<file path="config.mk">
export PLATFORM = asap7
export DESIGN_NAME = serial_adder
export DESIGN_NICKNAME = d
export VERILOG_FILES = /design/src/rtl/serial_adder.sv
export SDC_FILE = /design/constraint.sdc
export NUM_CORES = 1
export LEC_CHECK = 0
export BUFFER_PORTS_ARGS = -buffer_cell BUFx2_ASAP7_75t_R
export CAP_MARGIN = 20
export CORE_MARGIN = 1.2
export CORE_UTILIZATION = 52
export CORNER = WC
export DETAILED_ROUTE_END_ITERATION = 12
export HOLD_SLACK_MARGIN = 15.0
export PLACE_DENSITY_LB_ADDON = 0.25
export SLEW_MARGIN = 25
export SYNTH_ARGS = -nofsm -noshare
export SYNTH_HDL_FRONTEND = slang
export SYNTH_SLANG_ARGS = --single-unit
</file>
<file path="constraint.sdc">
# times in ps, capacitances in fF
create_clock -name clk -period 310 [get_ports clk]
set_clock_uncertainty 20 [all_clocks]
set_input_delay 31 -clock clk [delete_from_list [all_inputs] [get_ports clk]]
set_output_delay 31 -clock clk [all_outputs]
set_load 0.5 [all_outputs]
</file>
<file path="src/rtl/serial_adder.sv">
// Bit-serial adder/subtractor: DIGIT bits per cycle, LSB first, through a registered carry.
// Optional signed-overflow output is built when SERIAL_ADDER_OVF_EN is defined.
module serial_adder #(
  parameter int WIDTH = 8,
  parameter int DIGIT = 1
) (
  input  logic             clk,
  input  logic             rst_n,
  input  logic             start,
  input  logic             sub,
  input  logic [WIDTH-1:0] a,
  input  logic [WIDTH-1:0] b,
  input  logic             cin,
  output logic             busy,
  output logic             done,
  output logic [WIDTH-1:0] sum,
  output logic             cout
`ifdef SERIAL_ADDER_OVF_EN
  ,
  output logic             ovf
`endif
);

  localparam int N  = WIDTH / DIGIT;
  localparam int CW = (N > 1) ? $clog2(N) : 1;

  generate
    if ((WIDTH < 1) || (DIGIT < 1) || ((WIDTH % DIGIT) != 0)) begin : g_bad_params
      $error("serial_adder: WIDTH must be >= 1 and an integer multiple of DIGIT");
    end
  endgenerate

  typedef enum logic [1:0] {IDLE, RUN, DONE} state_t;

  state_t           state;
  logic [WIDTH-1:0] a_sh;
  logic [WIDTH-1:0] b_sh;
  logic [WIDTH-1:0] res_sh;
  logic [WIDTH-1:0] res_next;
  logic             carry;
  logic [CW-1:0]    cnt;
  logic [DIGIT:0]   c;
  logic [DIGIT-1:0] dsum;

  // One DIGIT-wide ripple slice; c[DIGIT-1] is the carry into the digit MSB.
  always_comb begin
    c    = '0;
    dsum = '0;
    c[0] = carry;
    for (int i = 0; i < DIGIT; i++) begin
      dsum[i]  = a_sh[i] ^ b_sh[i] ^ c[i];
      c[i+1]   = (a_sh[i] & b_sh[i]) | (c[i] & (a_sh[i] ^ b_sh[i]));
    end
    res_next = (res_sh >> DIGIT) | (WIDTH'(dsum) << (WIDTH - DIGIT));
  end

  always_ff @(posedge clk or negedge rst_n) begin
    if (!rst_n) begin
      state  <= IDLE;
      a_sh   <= '0;
      b_sh   <= '0;
      res_sh <= '0;
      carry  <= 1'b0;
      cnt    <= '0;
      busy   <= 1'b0;
      done   <= 1'b0;
      sum    <= '0;
      cout   <= 1'b0;
`ifdef SERIAL_ADDER_OVF_EN
      ovf    <= 1'b0;
`endif
    end else begin
      done <= 1'b0;
      case (state)
        IDLE, DONE: begin
          if (start) begin
            a_sh  <= a;
            b_sh  <= sub ? ~b : b;
            carry <= cin ^ sub;
            cnt   <= '0;
            busy  <= 1'b1;
            state <= RUN;
          end else begin
            state <= IDLE;
          end
        end
        RUN: begin
          a_sh   <= a_sh >> DIGIT;
          b_sh   <= b_sh >> DIGIT;
          res_sh <= res_next;
          carry  <= c[DIGIT];
          cnt    <= cnt + CW'(1);
          if (cnt == CW'(N - 1)) begin
            state <= DONE;
            busy  <= 1'b0;
            done  <= 1'b1;
            sum   <= res_next;
            cout  <= c[DIGIT];
`ifdef SERIAL_ADDER_OVF_EN
            ovf   <= c[DIGIT] ^ c[DIGIT-1];
`endif
          end
        end
        default: state <= IDLE;
      endcase
    end
  end

endmodule

</file>
==> impl_metrics.py, run 1 <==
metrics = {
    "yosys": {
        "synth_seq_cells": 40,
        "synth_area_leaders": "DFFASRHQNx1 52%, AO221x1 7.5%, AOI21x1 6.4%, INVx1 5.1%, AND3x1 4.5%",
        "synth-seq-area-share": 0.522,
        "ys_async_sr_fraction": 1.00,
        "synth_top_area_cell": "DFFASRHQNx1",
        "yosysMostFrequentCell": "DFFASRHQNx1",
        "netlist.area_leader.share": 0.522,
        "synth_warnings": 1,
        "netlist_top_cells_count": "40 x DFFASRHQNx1, 34 x INVx1, 16 x AOI21x1",
        "syn_avg_cell_area_um2": 0.160,
        "synth_cells": 181,
        "synthFlopType": "DFFASRHQNx1",
        "synth_cell_types": 28,
        "netlist_area_um2": 29.0,
    },
    "worst_setup_path": {
        "worstSetupEndpointType": "register",
        "cp-startpoint": "state[0]",
        "path_class": "register to register",
        "startpoint_type": "register",
        "arrival_ps": 367,
        "worstReg2RegStart": "state[0]",
        "worstPathRequired_ps": 344,
        "crit_fanout": 11,
    },
    "clocking": {
        "cts-root-buf": "BUFx2",
        "clock_latency_ps": 80,
        "cts_sinks": 40,
        "cts_buffer_depth": 2,
        "cts_tree": "built",
        "htreeDepth": 2,
        "clk_pin_slew_worst_paths_ps": 58,
        "cts_buffers": 5,
    },
    "place": {
        "place_congestion": 0.549,
        "io_buffer_count": 31,
        "hpwl_um": 352,
    },
    "routing": {
        "vias": 2129,
        "wl_um": 531,
        "drtAntennaViolNets": 0,
        "route.detailed.drc": 0,
        "wl_per_cell_um": 1.47,
        "drt_first_pass_iters": 2,
        "post_drt_via_cell_ratio": 5.88,
        "first_iter_violations": 70,
    },
    "cells_and_area": {
        "fin_util": 0.725,
        "nNetsFinal": 329,
        "seqCellArea_um2": 15.2,
        "final_layout_size_suffix_gt1_frac": 0.399,
        "nFillCells": 266,
        "diodes": 0,
        "multi_input_area_um2": 11.0,
        "areaGrowthSynthToFinish_pct": 34.7,
    },
    "sta": {
        "min_period_ps": 333,
        "tns_ps": -611,
        "max_freq_mhz": 3010,
        "relSlewSlack": 0.639,
        "max_slew.worst_pin.slew_ps": 115,
        "rsz0062_at_grt": "yes",
        "period_share": 1.07,
        "hold_viol_final": 0,
        "finalSetupViolations": 38,
        "timing.final.ws_setup_ps": -22.7,
        "drv_slew": 0,
    },
    "hold_path": {
        "min_path_type": "primary input to register",
        "min_from": "start",
    },
    "die": {
        "core_area_um2": 53.9,
        "io-pin-count": 32,
        "die_w_um": 9.87,
        "initial_core_util": 0.539,
        "dieArea_um2": 97.5,
        "die_y_um": 9.87,
        "num_rows": 27,
    },
    "power": {
        "p_leak_nw": 337,
        "irDropWorstVdd_mv": 4.57,
        "power_density_nw_per_um2": 14800,
    },
    "status": {
        "outcome": "complete, but fails checks",
        "violations": "negative setup slack",
    },
    "global_route": {
        "gr-total-overflow": 0,
        "grtUsageTotal": 0.0677,
        "grt_max_degree": 32,
        "grt_pass1_vias": 1856,
        "grt_pass1_wl_um": 858,
    },
    "job": {
        "maxCapViolations": 0,
    },
}
registers in the layout, summed over array words and instances (netlist names):
signal,count
b_sh,8
sum,8
res_sh,7
carry,1
busy,1
state,2
cnt,3
done,1
cout,1
a_sh,8
layout by cell type, fill, tap and decap left out, types with 2 or more instances in the layout:
cell          n
INVx2         4
BUFx2        92
BUFx3         2
DFFASRHQNx1  40
AND4x1        9
INVx1        32
BUFx6f        5
AO31x2        2
AO32x1        2
OA31x2        2
AND3x1       15
NOR2x1        9
AO221x1      15
TIEHIx1      40
XNOR2x2       8
AOI21x1      16
OAI21x1       2
through the flow:
step / hold slack (ps) / total power [mW] / setup WS (ps) / cells / cell area, um2
final: 27.8 / 0.577 / -22.7 / 362 / 39.1
after global routing: 23.3 / 0.600 / -36.2 / 362 / 39.1
after CTS: 15.3 / 0.570 / -25.0 / 354 / 38.5
after detailed placement: 18.4 / 0.497 / -30.6 / 308 / 34.9
after global placement: 17.3 / 0.494 / -25.6 / 308 / 34.9
after floorplan: -17.2 / 0.446 / -29.8 / 220 / 31.0
power breakdown:
part / switching, mW / total, mW / internal, mW
clock: 0.0376 / 0.0647 / 0.0270
combinational: 0.136 / 0.276 / 0.140
sequential: 0.0352 / 0.236 / 0.201
routing by layer:
metal,up-vias,GRT usage,wire (um)
M1,819,-,-
M2,1159,0.159,203
M3,126,0.122,245
M4,25,0.0197,50
M5,0,0.0342,31
M6,0,0,0
M7,-,0,0
path summary, 6_finish.rpt:
kind,slack [ps],end,cells past startpoint
setup / recovery,-23,sum[3],4
hold / removal,28,busy,5
setup reg to reg,-23,sum[3],4
hold reg to reg,62,busy,1
max in group asynchronous,115,res_sh[6],7
min in group asynchronous,35,a_sh[5],6
final cells by class:
type,instances,area share
Sequential cell,40,0.388
Multi-Input combinational cell,90,0.281
Timing Repair Buffer,94,0.186
Tie cell,40,0.0447
Inverter,36,0.0417
Tap cell,54,0.0403
Clock buffer,7,0.0164
Clock inverter,1,0.00186
timing repair:
| action | 4_1_cts | 5_1_grt |
|---|---|---|
| setup endpoints to repair | 37 | 43 |
| setup buffers | 1 | 4 |
| pin swaps | 2 | 3 |
| gates resized for setup | 6 | 0 |
| endpoints found under the hold margin | 59 | 4 |
| hold buffers | 37 | 4 |
logic make-up (layout without fill, tap and decap cells):
group           after synthesis  after routing  share of synthesized area
compound gates               42             42                      0.197
xor+xnor                      9              9                     0.0497
fa+ha+maj                     1              1                    0.00703
buf+inv                      50            138                     0.0979
flops                        40             40                      0.522
other cells                   1             40                    0.00151
simple gates                 38             38                      0.124
worst max-delay path: stages (launching register included):
cell and delay, ps:
DFFASRHQNx1 118, BUFx3 41, OR5x1 65, BUFx6f 42, AOI21x1 20
Note: power is estimated with default switching activity, not from simulation.
==> run 2: changes to the inputs <==
--- a/config.mk
+++ b/config.mk
@@ -13,6 +13,7 @@
 export DETAILED_ROUTE_END_ITERATION = 12
 export HOLD_SLACK_MARGIN = 15.0
 export PLACE_DENSITY_LB_ADDON = 0.25
+export REMOVE_ABC_BUFFERS = 1
 export SLEW_MARGIN = 25
 export SYNTH_ARGS = -nofsm -noshare
 export SYNTH_HDL_FRONTEND = slang
==> constraint.sdc (replaced) <==
# times in ps, capacitances in fF
create_clock -name clk -period 310 [get_ports clk]
set_clock_uncertainty 20 [all_clocks]
set_input_delay 31 -clock clk [delete_from_list [all_inputs] [get_ports clk]]
set_output_delay 31 -clock clk [all_outputs]
set_load 5 [all_outputs]
==> run 2 against run 1 <==
The flow still finishes with violations (negative setup slack). Power up 12%. First-iteration DRC count down 7.1%. Clock power up 0.9%. Via count up 3.7%. Final cell count up 2.5%. Critical endpoint is now sum[2]. Sequential share of layout area down 1.2 points. Register-to-register slack worse by 10 ps.
==> impl_metrics.py, run 2 (same netlist as run 1, synthesis figures left out) <==
metrics = {
    "cells_and_area": {
        "final_layout_size_suffix_gt1_frac": 0.423,
        "areaGrowthSynthToFinish_pct": 39.1,
        "nNetsFinal": 338,
        "diodes": 0,
        "fin_util": 0.749,
        "reg.largest.list": "a_sh x8, b_sh x8, sum x8",
        "final_common_cell": "BUFx2",
        "layout_common_cells": "82 x BUFx2, 40 x DFFASRHQNx1, 40 x TIEHIx1",
    },
    "worst_setup_path": {
        "worstSetupEndpointType": "register",
        "crit_fanout": 11,
        "path_class": "register to register",
        "cp_slowest_stage_delay_ps": 125,
        "slowest_stage": "DFFASRHQNx1",
        "crit_top_cell": "BUFx6f",
        "rrSetupSlack_ps": -33,
        "r2r-end": "sum[2]",
        "r2r_cells": 4,
        "startpoint_type": "register",
        "arrival_ps": 377,
        "worstReg2RegStart": "state[0]",
        "worstPathRequired_ps": 344,
        "worstPathCellList": "BUFx6f, OR5x1, BUFx6f, AOI21x1",
    },
    "sta": {
        "timing.final.ws_setup_ps": -32.8,
        "drv_slew": 0,
        "rsz0062_at_grt": "yes",
        "period_share": 1.11,
        "max_freq_mhz": 2920,
        "hold_viol_final": 0,
        "finalSetupViolations": 33,
        "min_period_ps": 343,
        "relSlewSlack": 0.619,
        "tns_ps": -743,
        "max_slew.worst_pin.slew_ps": 122,
    },
    "routing": {
        "wl_um": 573,
        "post_drt_via_cell_ratio": 5.95,
        "drtAntennaViolNets": 0,
        "wl_per_cell_um": 1.54,
        "route.detailed.drc": 0,
        "first_iter_violations": 65,
        "wl_m2_um": 198,
        "vias": 2207,
        "drt_first_pass_iters": 4,
        "wl_m3_um": 289,
        "wl_m4_um": 60,
    },
    "clocking": {
        "cts-root-buf": "BUFx2",
        "cts_tree": "built",
        "clk_pin_slew_worst_paths_ps": 56,
        "clock_latency_ps": 81,
        "cts_buffers": 5,
        "cts_buffer_depth": 2,
        "htreeDepth": 2,
        "cts_sinks": 40,
    },
    "job": {
        "maxCapViolations": 0,
    },
    "hold_path": {
        "hold_path_depth": 5,
        "min_path_type": "primary input to register",
        "holdPathEnd": "b_sh[3]",
        "min_from": "b[3]",
    },
    "global_route": {
        "grt_pass1_wl_um": 934,
        "grt_max_degree": 25,
        "grtUsageTotal": 0.0732,
        "gr-total-overflow": 0,
        "grt_pass1_vias": 2054,
    },
    "power": {
        "p_leak_nw": 367,
        "irDropWorstVdd_mv": 4.17,
        "power_density_nw_per_um2": 16000,
    },
    "die": {
        "die_y_um": 9.87,
        "core_area_um2": 53.9,
        "dieArea_um2": 97.5,
        "die_w_um": 9.87,
        "num_rows": 27,
        "io-pin-count": 32,
        "initial_core_util": 0.539,
    },
    "place": {
        "hpwl_um": 371,
        "io_buffer_count": 31,
        "place_congestion": 0.544,
    },
    "status": {
        "outcome": "complete, but fails checks",
        "violations": "negative setup slack",
    },
}
-- run 2: changes by cell type in the layout (fill, tap and decap cells not counted) --
cell    before  now
BUFx2       92   82
BUFx3        2   15
BUFx5        1    0
BUFx6f       5   11
INVx1       32   30
INVx2        4    6
INVx4        0    1
-- run 2: routing by layer --
metal,part of all wire,GRT usage
M7,0,0
M4,0.10,0.0247
M3,0.50,0.148
M5,0.044,0.0265
M2,0.35,0.158
M6,0,0
-- run 2: per-stage QoR --
stage               instance area (um2)  worst slack (ps)  hold WS, ps  power (mW)  std cells
floorplan                          29.5              -137        -17.2       0.447        206
global placement                   34.9             -24.1         35.1       0.521        308
detailed placement                 34.9             -28.1         34.6       0.525        308
CTS                                38.9             -28.5         15.0       0.615        354
global route                       40.4             -42.0         18.5       0.673        371
finish                             40.4             -32.8         20.8       0.647        371
-- run 2: how the worst max path moves through the flow --
stage / startpoint / endpoint / slack [ps] / depth (start not counted)
floorplan: state[0] / cnt[1] / -137 / 3
global placement: state[0] / sum[5] / -24 / 4
detailed placement: state[0] / sum[3] / -28 / 4
CTS: state[0] / sum[2] / -29 / 4
global route: state[0] / sum[2] / -42 / 4
finish: state[0] / sum[2] / -33 / 4
-- run 2: final cells by class --
| class | instances | area [um2] |
|---|---|---|
| tap | 54 | 1.57 |
| clock inverter | 2 | 0.160 |
| clock buffer | 6 | 0.569 |
| sequential | 40 | 15.2 |
| timing repair buffer | 103 | 8.53 |
| inverter | 36 | 1.66 |
| multi-input combinational | 90 | 11.0 |
| tie | 40 | 1.75 |
| fill | 256 | 13.5 |
-- run 2: what timing repair did --
action / in CTS / in global routing
gates cloned: 1 / 1
hold buffers: 33 / 6
setup buffers: 4 / 10
hold endpoints to repair: 59 / 6
endpoints found under the setup margin: 43 / 45
pin swaps: 14 / 7
resized for setup: 14 / 14
-- run 2: power by group --
group          switching [mW]  internal, mW  leakage, nW  total (mW)
clock network          0.0393        0.0260         11.4      0.0653
registers              0.0332         0.201         98.2       0.234
logic                   0.177         0.171          258       0.348
total                   0.249         0.397          367       0.647
-- run 2: critical path, delay by kind of cell, from the launching register on --
family | cells | cell delay (ps)
compound gates | 1 | 21
flops | 1 | 125
buf+inv | 2 | 82
simple gates | 1 | 65
==> run 3: changes to the inputs <==
--- a/config.mk
+++ b/config.mk
@@ -8,7 +8,7 @@
 export BUFFER_PORTS_ARGS = -buffer_cell BUFx2_ASAP7_75t_R
 export CAP_MARGIN = 20
 export CORE_MARGIN = 1.2
-export CORE_UTILIZATION = 52
+export CORE_UTILIZATION = 40
 export CORNER = WC
 export DETAILED_ROUTE_END_ITERATION = 12
 export HOLD_SLACK_MARGIN = 15.0
==> constraint.sdc (replaced) <==
# times in ps, capacitances in fF
create_clock -name clk -period 310 [get_ports clk]
set_clock_uncertainty 20 [all_clocks]
set_input_delay 31 -clock clk [delete_from_list [all_inputs] [get_ports clk]]
set_output_delay 31 -clock clk [all_outputs]
set_load 10 [all_outputs]
==> run 3 against run 2 <==
The flow still finishes with violations (negative setup slack). First-iteration DRC count up 34%. Register-to-register slack better by 5 ps. Fmax is 1.3% higher. Largest power group unchanged.
==> impl_metrics.py, run 3 (same netlist as run 1, synthesis figures left out) <==
metrics = {
    "routing": {
        "wl_m4_um": 46,
        "wl_um": 581,
        "first_iter_violations": 87,
        "wl_m2_um": 207,
        "drt_first_pass_iters": 4,
        "post_drt_via_cell_ratio": 5.85,
        "vias": 2260,
        "wl_per_cell_um": 1.51,
        "drtAntennaViolNets": 0,
        "route.detailed.drc": 0,
        "wl_m3_um": 295,
    },
    "cells_and_area": {
        "nNetsFinal": 345,
        "diodes": 0,
        "areaGrowthSynthToFinish_pct": 43.8,
        "layout_common_cells": "87 x BUFx2, 40 x DFFASRHQNx1, 40 x TIEHIx1",
        "reg.largest.list": "a_sh x8, b_sh x8, sum x8",
        "final_area_um2": 41.8,
        "nFillCells": 382,
        "final_cells": 386,
        "final_common_cell": "BUFx2",
        "final_layout_size_suffix_gt1_frac": 0.441,
    },
    "status": {
        "violations": "negative setup slack",
        "outcome": "complete, but fails checks",
    },
    "global_route": {
        "grt_max_degree": 19,
        "gr-total-overflow": 0,
        "grt_pass1_vias": 2110,
        "grtUsageTotal": 0.0621,
        "grt_pass1_wl_um": 972,
    },
    "worst_setup_path": {
        "crit_top_cell": "BUFx6f",
        "arrival_ps": 370,
        "crit_fanout": 4,
        "cp_slowest_stage_delay_ps": 131,
        "r2r_cells": 5,
        "slowest_stage": "DFFASRHQNx1",
        "r2r-end": "cnt[1]",
        "worstReg2RegStart": "state[0]",
        "path_class": "register to register",
        "worstSetupEndpointType": "register",
        "worstPathCellList": "INVx2, BUFx6f, BUFx6f, AO31x2, OA31x2",
        "worstPathRequired_ps": 341,
        "rrSetupSlack_ps": -28,
        "startpoint_type": "register",
    },
    "clocking": {
        "clock_latency_ps": 80,
        "cts-root-buf": "BUFx2",
        "htreeDepth": 2,
        "cts_sinks": 40,
        "cts_buffer_depth": 2,
        "clk_pin_slew_worst_paths_ps": 58,
        "cts_buffers": 5,
        "cts_tree": "built",
    },
    "die": {
        "die_w_um": 10.9,
        "die_y_um": 10.9,
        "dieArea_um2": 119,
        "io-pin-count": 32,
        "core_area_um2": 71.0,
        "initial_core_util": 0.409,
        "num_rows": 31,
    },
    "place": {
        "place_congestion": 0.526,
        "place_area_um2": 35.5,
        "placed_cells": 320,
        "io_buffer_count": 31,
        "hpwl_um": 371,
    },
    "sta": {
        "timing.final.ws_setup_ps": -28.3,
        "max_freq_mhz": 2960,
        "hold_viol_final": 0,
        "max_slew.worst_pin.slew_ps": 116,
        "period_share": 1.09,
        "rsz0062_at_grt": "yes",
        "relSlewSlack": 0.638,
        "tns_ps": -551,
        "finalSetupViolations": 39,
        "hold_ws_ps": 17.4,
        "drv_slew": 0,
        "min_period_ps": 338,
    },
    "power": {
        "power_density_nw_per_um2": 16600,
        "irDropWorstVdd_mv": 4.39,
        "power_mw": 0.694,
        "p_leak_nw": 387,
    },
    "hold_path": {
        "min_path_type": "primary input to asynchronous set/reset pin",
    },
    "job": {
        "maxCapViolations": 0,
    },
}
## run 3: cell count changes in the layout (fill, tap and decap cells not counted)
cell and change:
BUFx4f +2, INVx1 -1, BUFx3 -9, NAND2x1 -1
BUFx6f +7, BUFx10 -1, BUFx8 +1, OA21x2 +3
NAND2x2 +1, BUFx2 +5
## run 3: metal layers
| layer | share of wire | track usage |
|---|---|---|
| M2 | 0.36 | 0.137 |
| M3 | 0.51 | 0.124 |
| M4 | 0.079 | 0.0155 |
| M5 | 0.053 | 0.0281 |
| M6 | 0 | 0 |
| M7 | 0 | 0 |
## run 3: how the worst max path moves through the flow
stage          startpoint      end  slack [ps]  cells after the start
2_1_floorplan    state[0]   cnt[1]        -137                      3
3_3_place_gp     state[0]   cnt[2]         -22                      3
3_5_place_dp     state[0]  b_sh[4]         -26                      3
4_1_cts          state[0]  b_sh[0]         -20                      4
5_1_grt          state[0]   cnt[1]         -33                      5
6_report         state[0]   cnt[1]         -28                      5
## run 3: cell type report
| class | count | area [um2] | share of cell area |
|---|---|---|---|
| clock inverter | 1 | 0.0875 | 0.00209 |
| timing repair buffer | 107 | 9.29 | 0.222 |
| tap | 62 | 1.81 | 0.0433 |
| sequential | 40 | 15.2 | 0.363 |
| inverter | 36 | 1.69 | 0.0405 |
| tie | 40 | 1.75 | 0.0419 |
| clock buffer | 7 | 0.612 | 0.0147 |
| multi-input combinational | 93 | 11.4 | 0.272 |
## run 3: what timing repair did
action | 4_1_cts | 5_1_grt
setup buffers | 9 | 5
endpoints found under the hold margin | 57 | 1
hold buffers | 40 | 1
resized for setup | 31 | 20
gates cloned | 2 | 1
pin swaps | 9 | 3
setup endpoints to repair | 48 | 51
## run 3: power by group
part | switching (mW) | leakage (nW) | total [mW] | internal [mW]
clock network | 0.0380 | 10.4 | 0.0632 | 0.0252
logic | 0.212 | 279 | 0.399 | 0.186
registers | 0.0313 | 98.2 | 0.232 | 0.201
## run 3: critical path: cells and delay by family, from the launching register on
| kind | cells | cell delay, ps |
|---|---|---|
| AO/OA/AOI/OAI | 2 | 66 |
| buffers and inverters | 3 | 90 |
| flip-flops | 1 | 131 |
## run 3: through the flow
step                      setup WS (ps)  utilization
final                             -28.3        0.588
after global routing              -33.3        0.588
after detailed placement          -26.0        0.500
after global placement            -22.1        0.500
after CTS                         -19.7        0.573
after floorplan                    -137            -
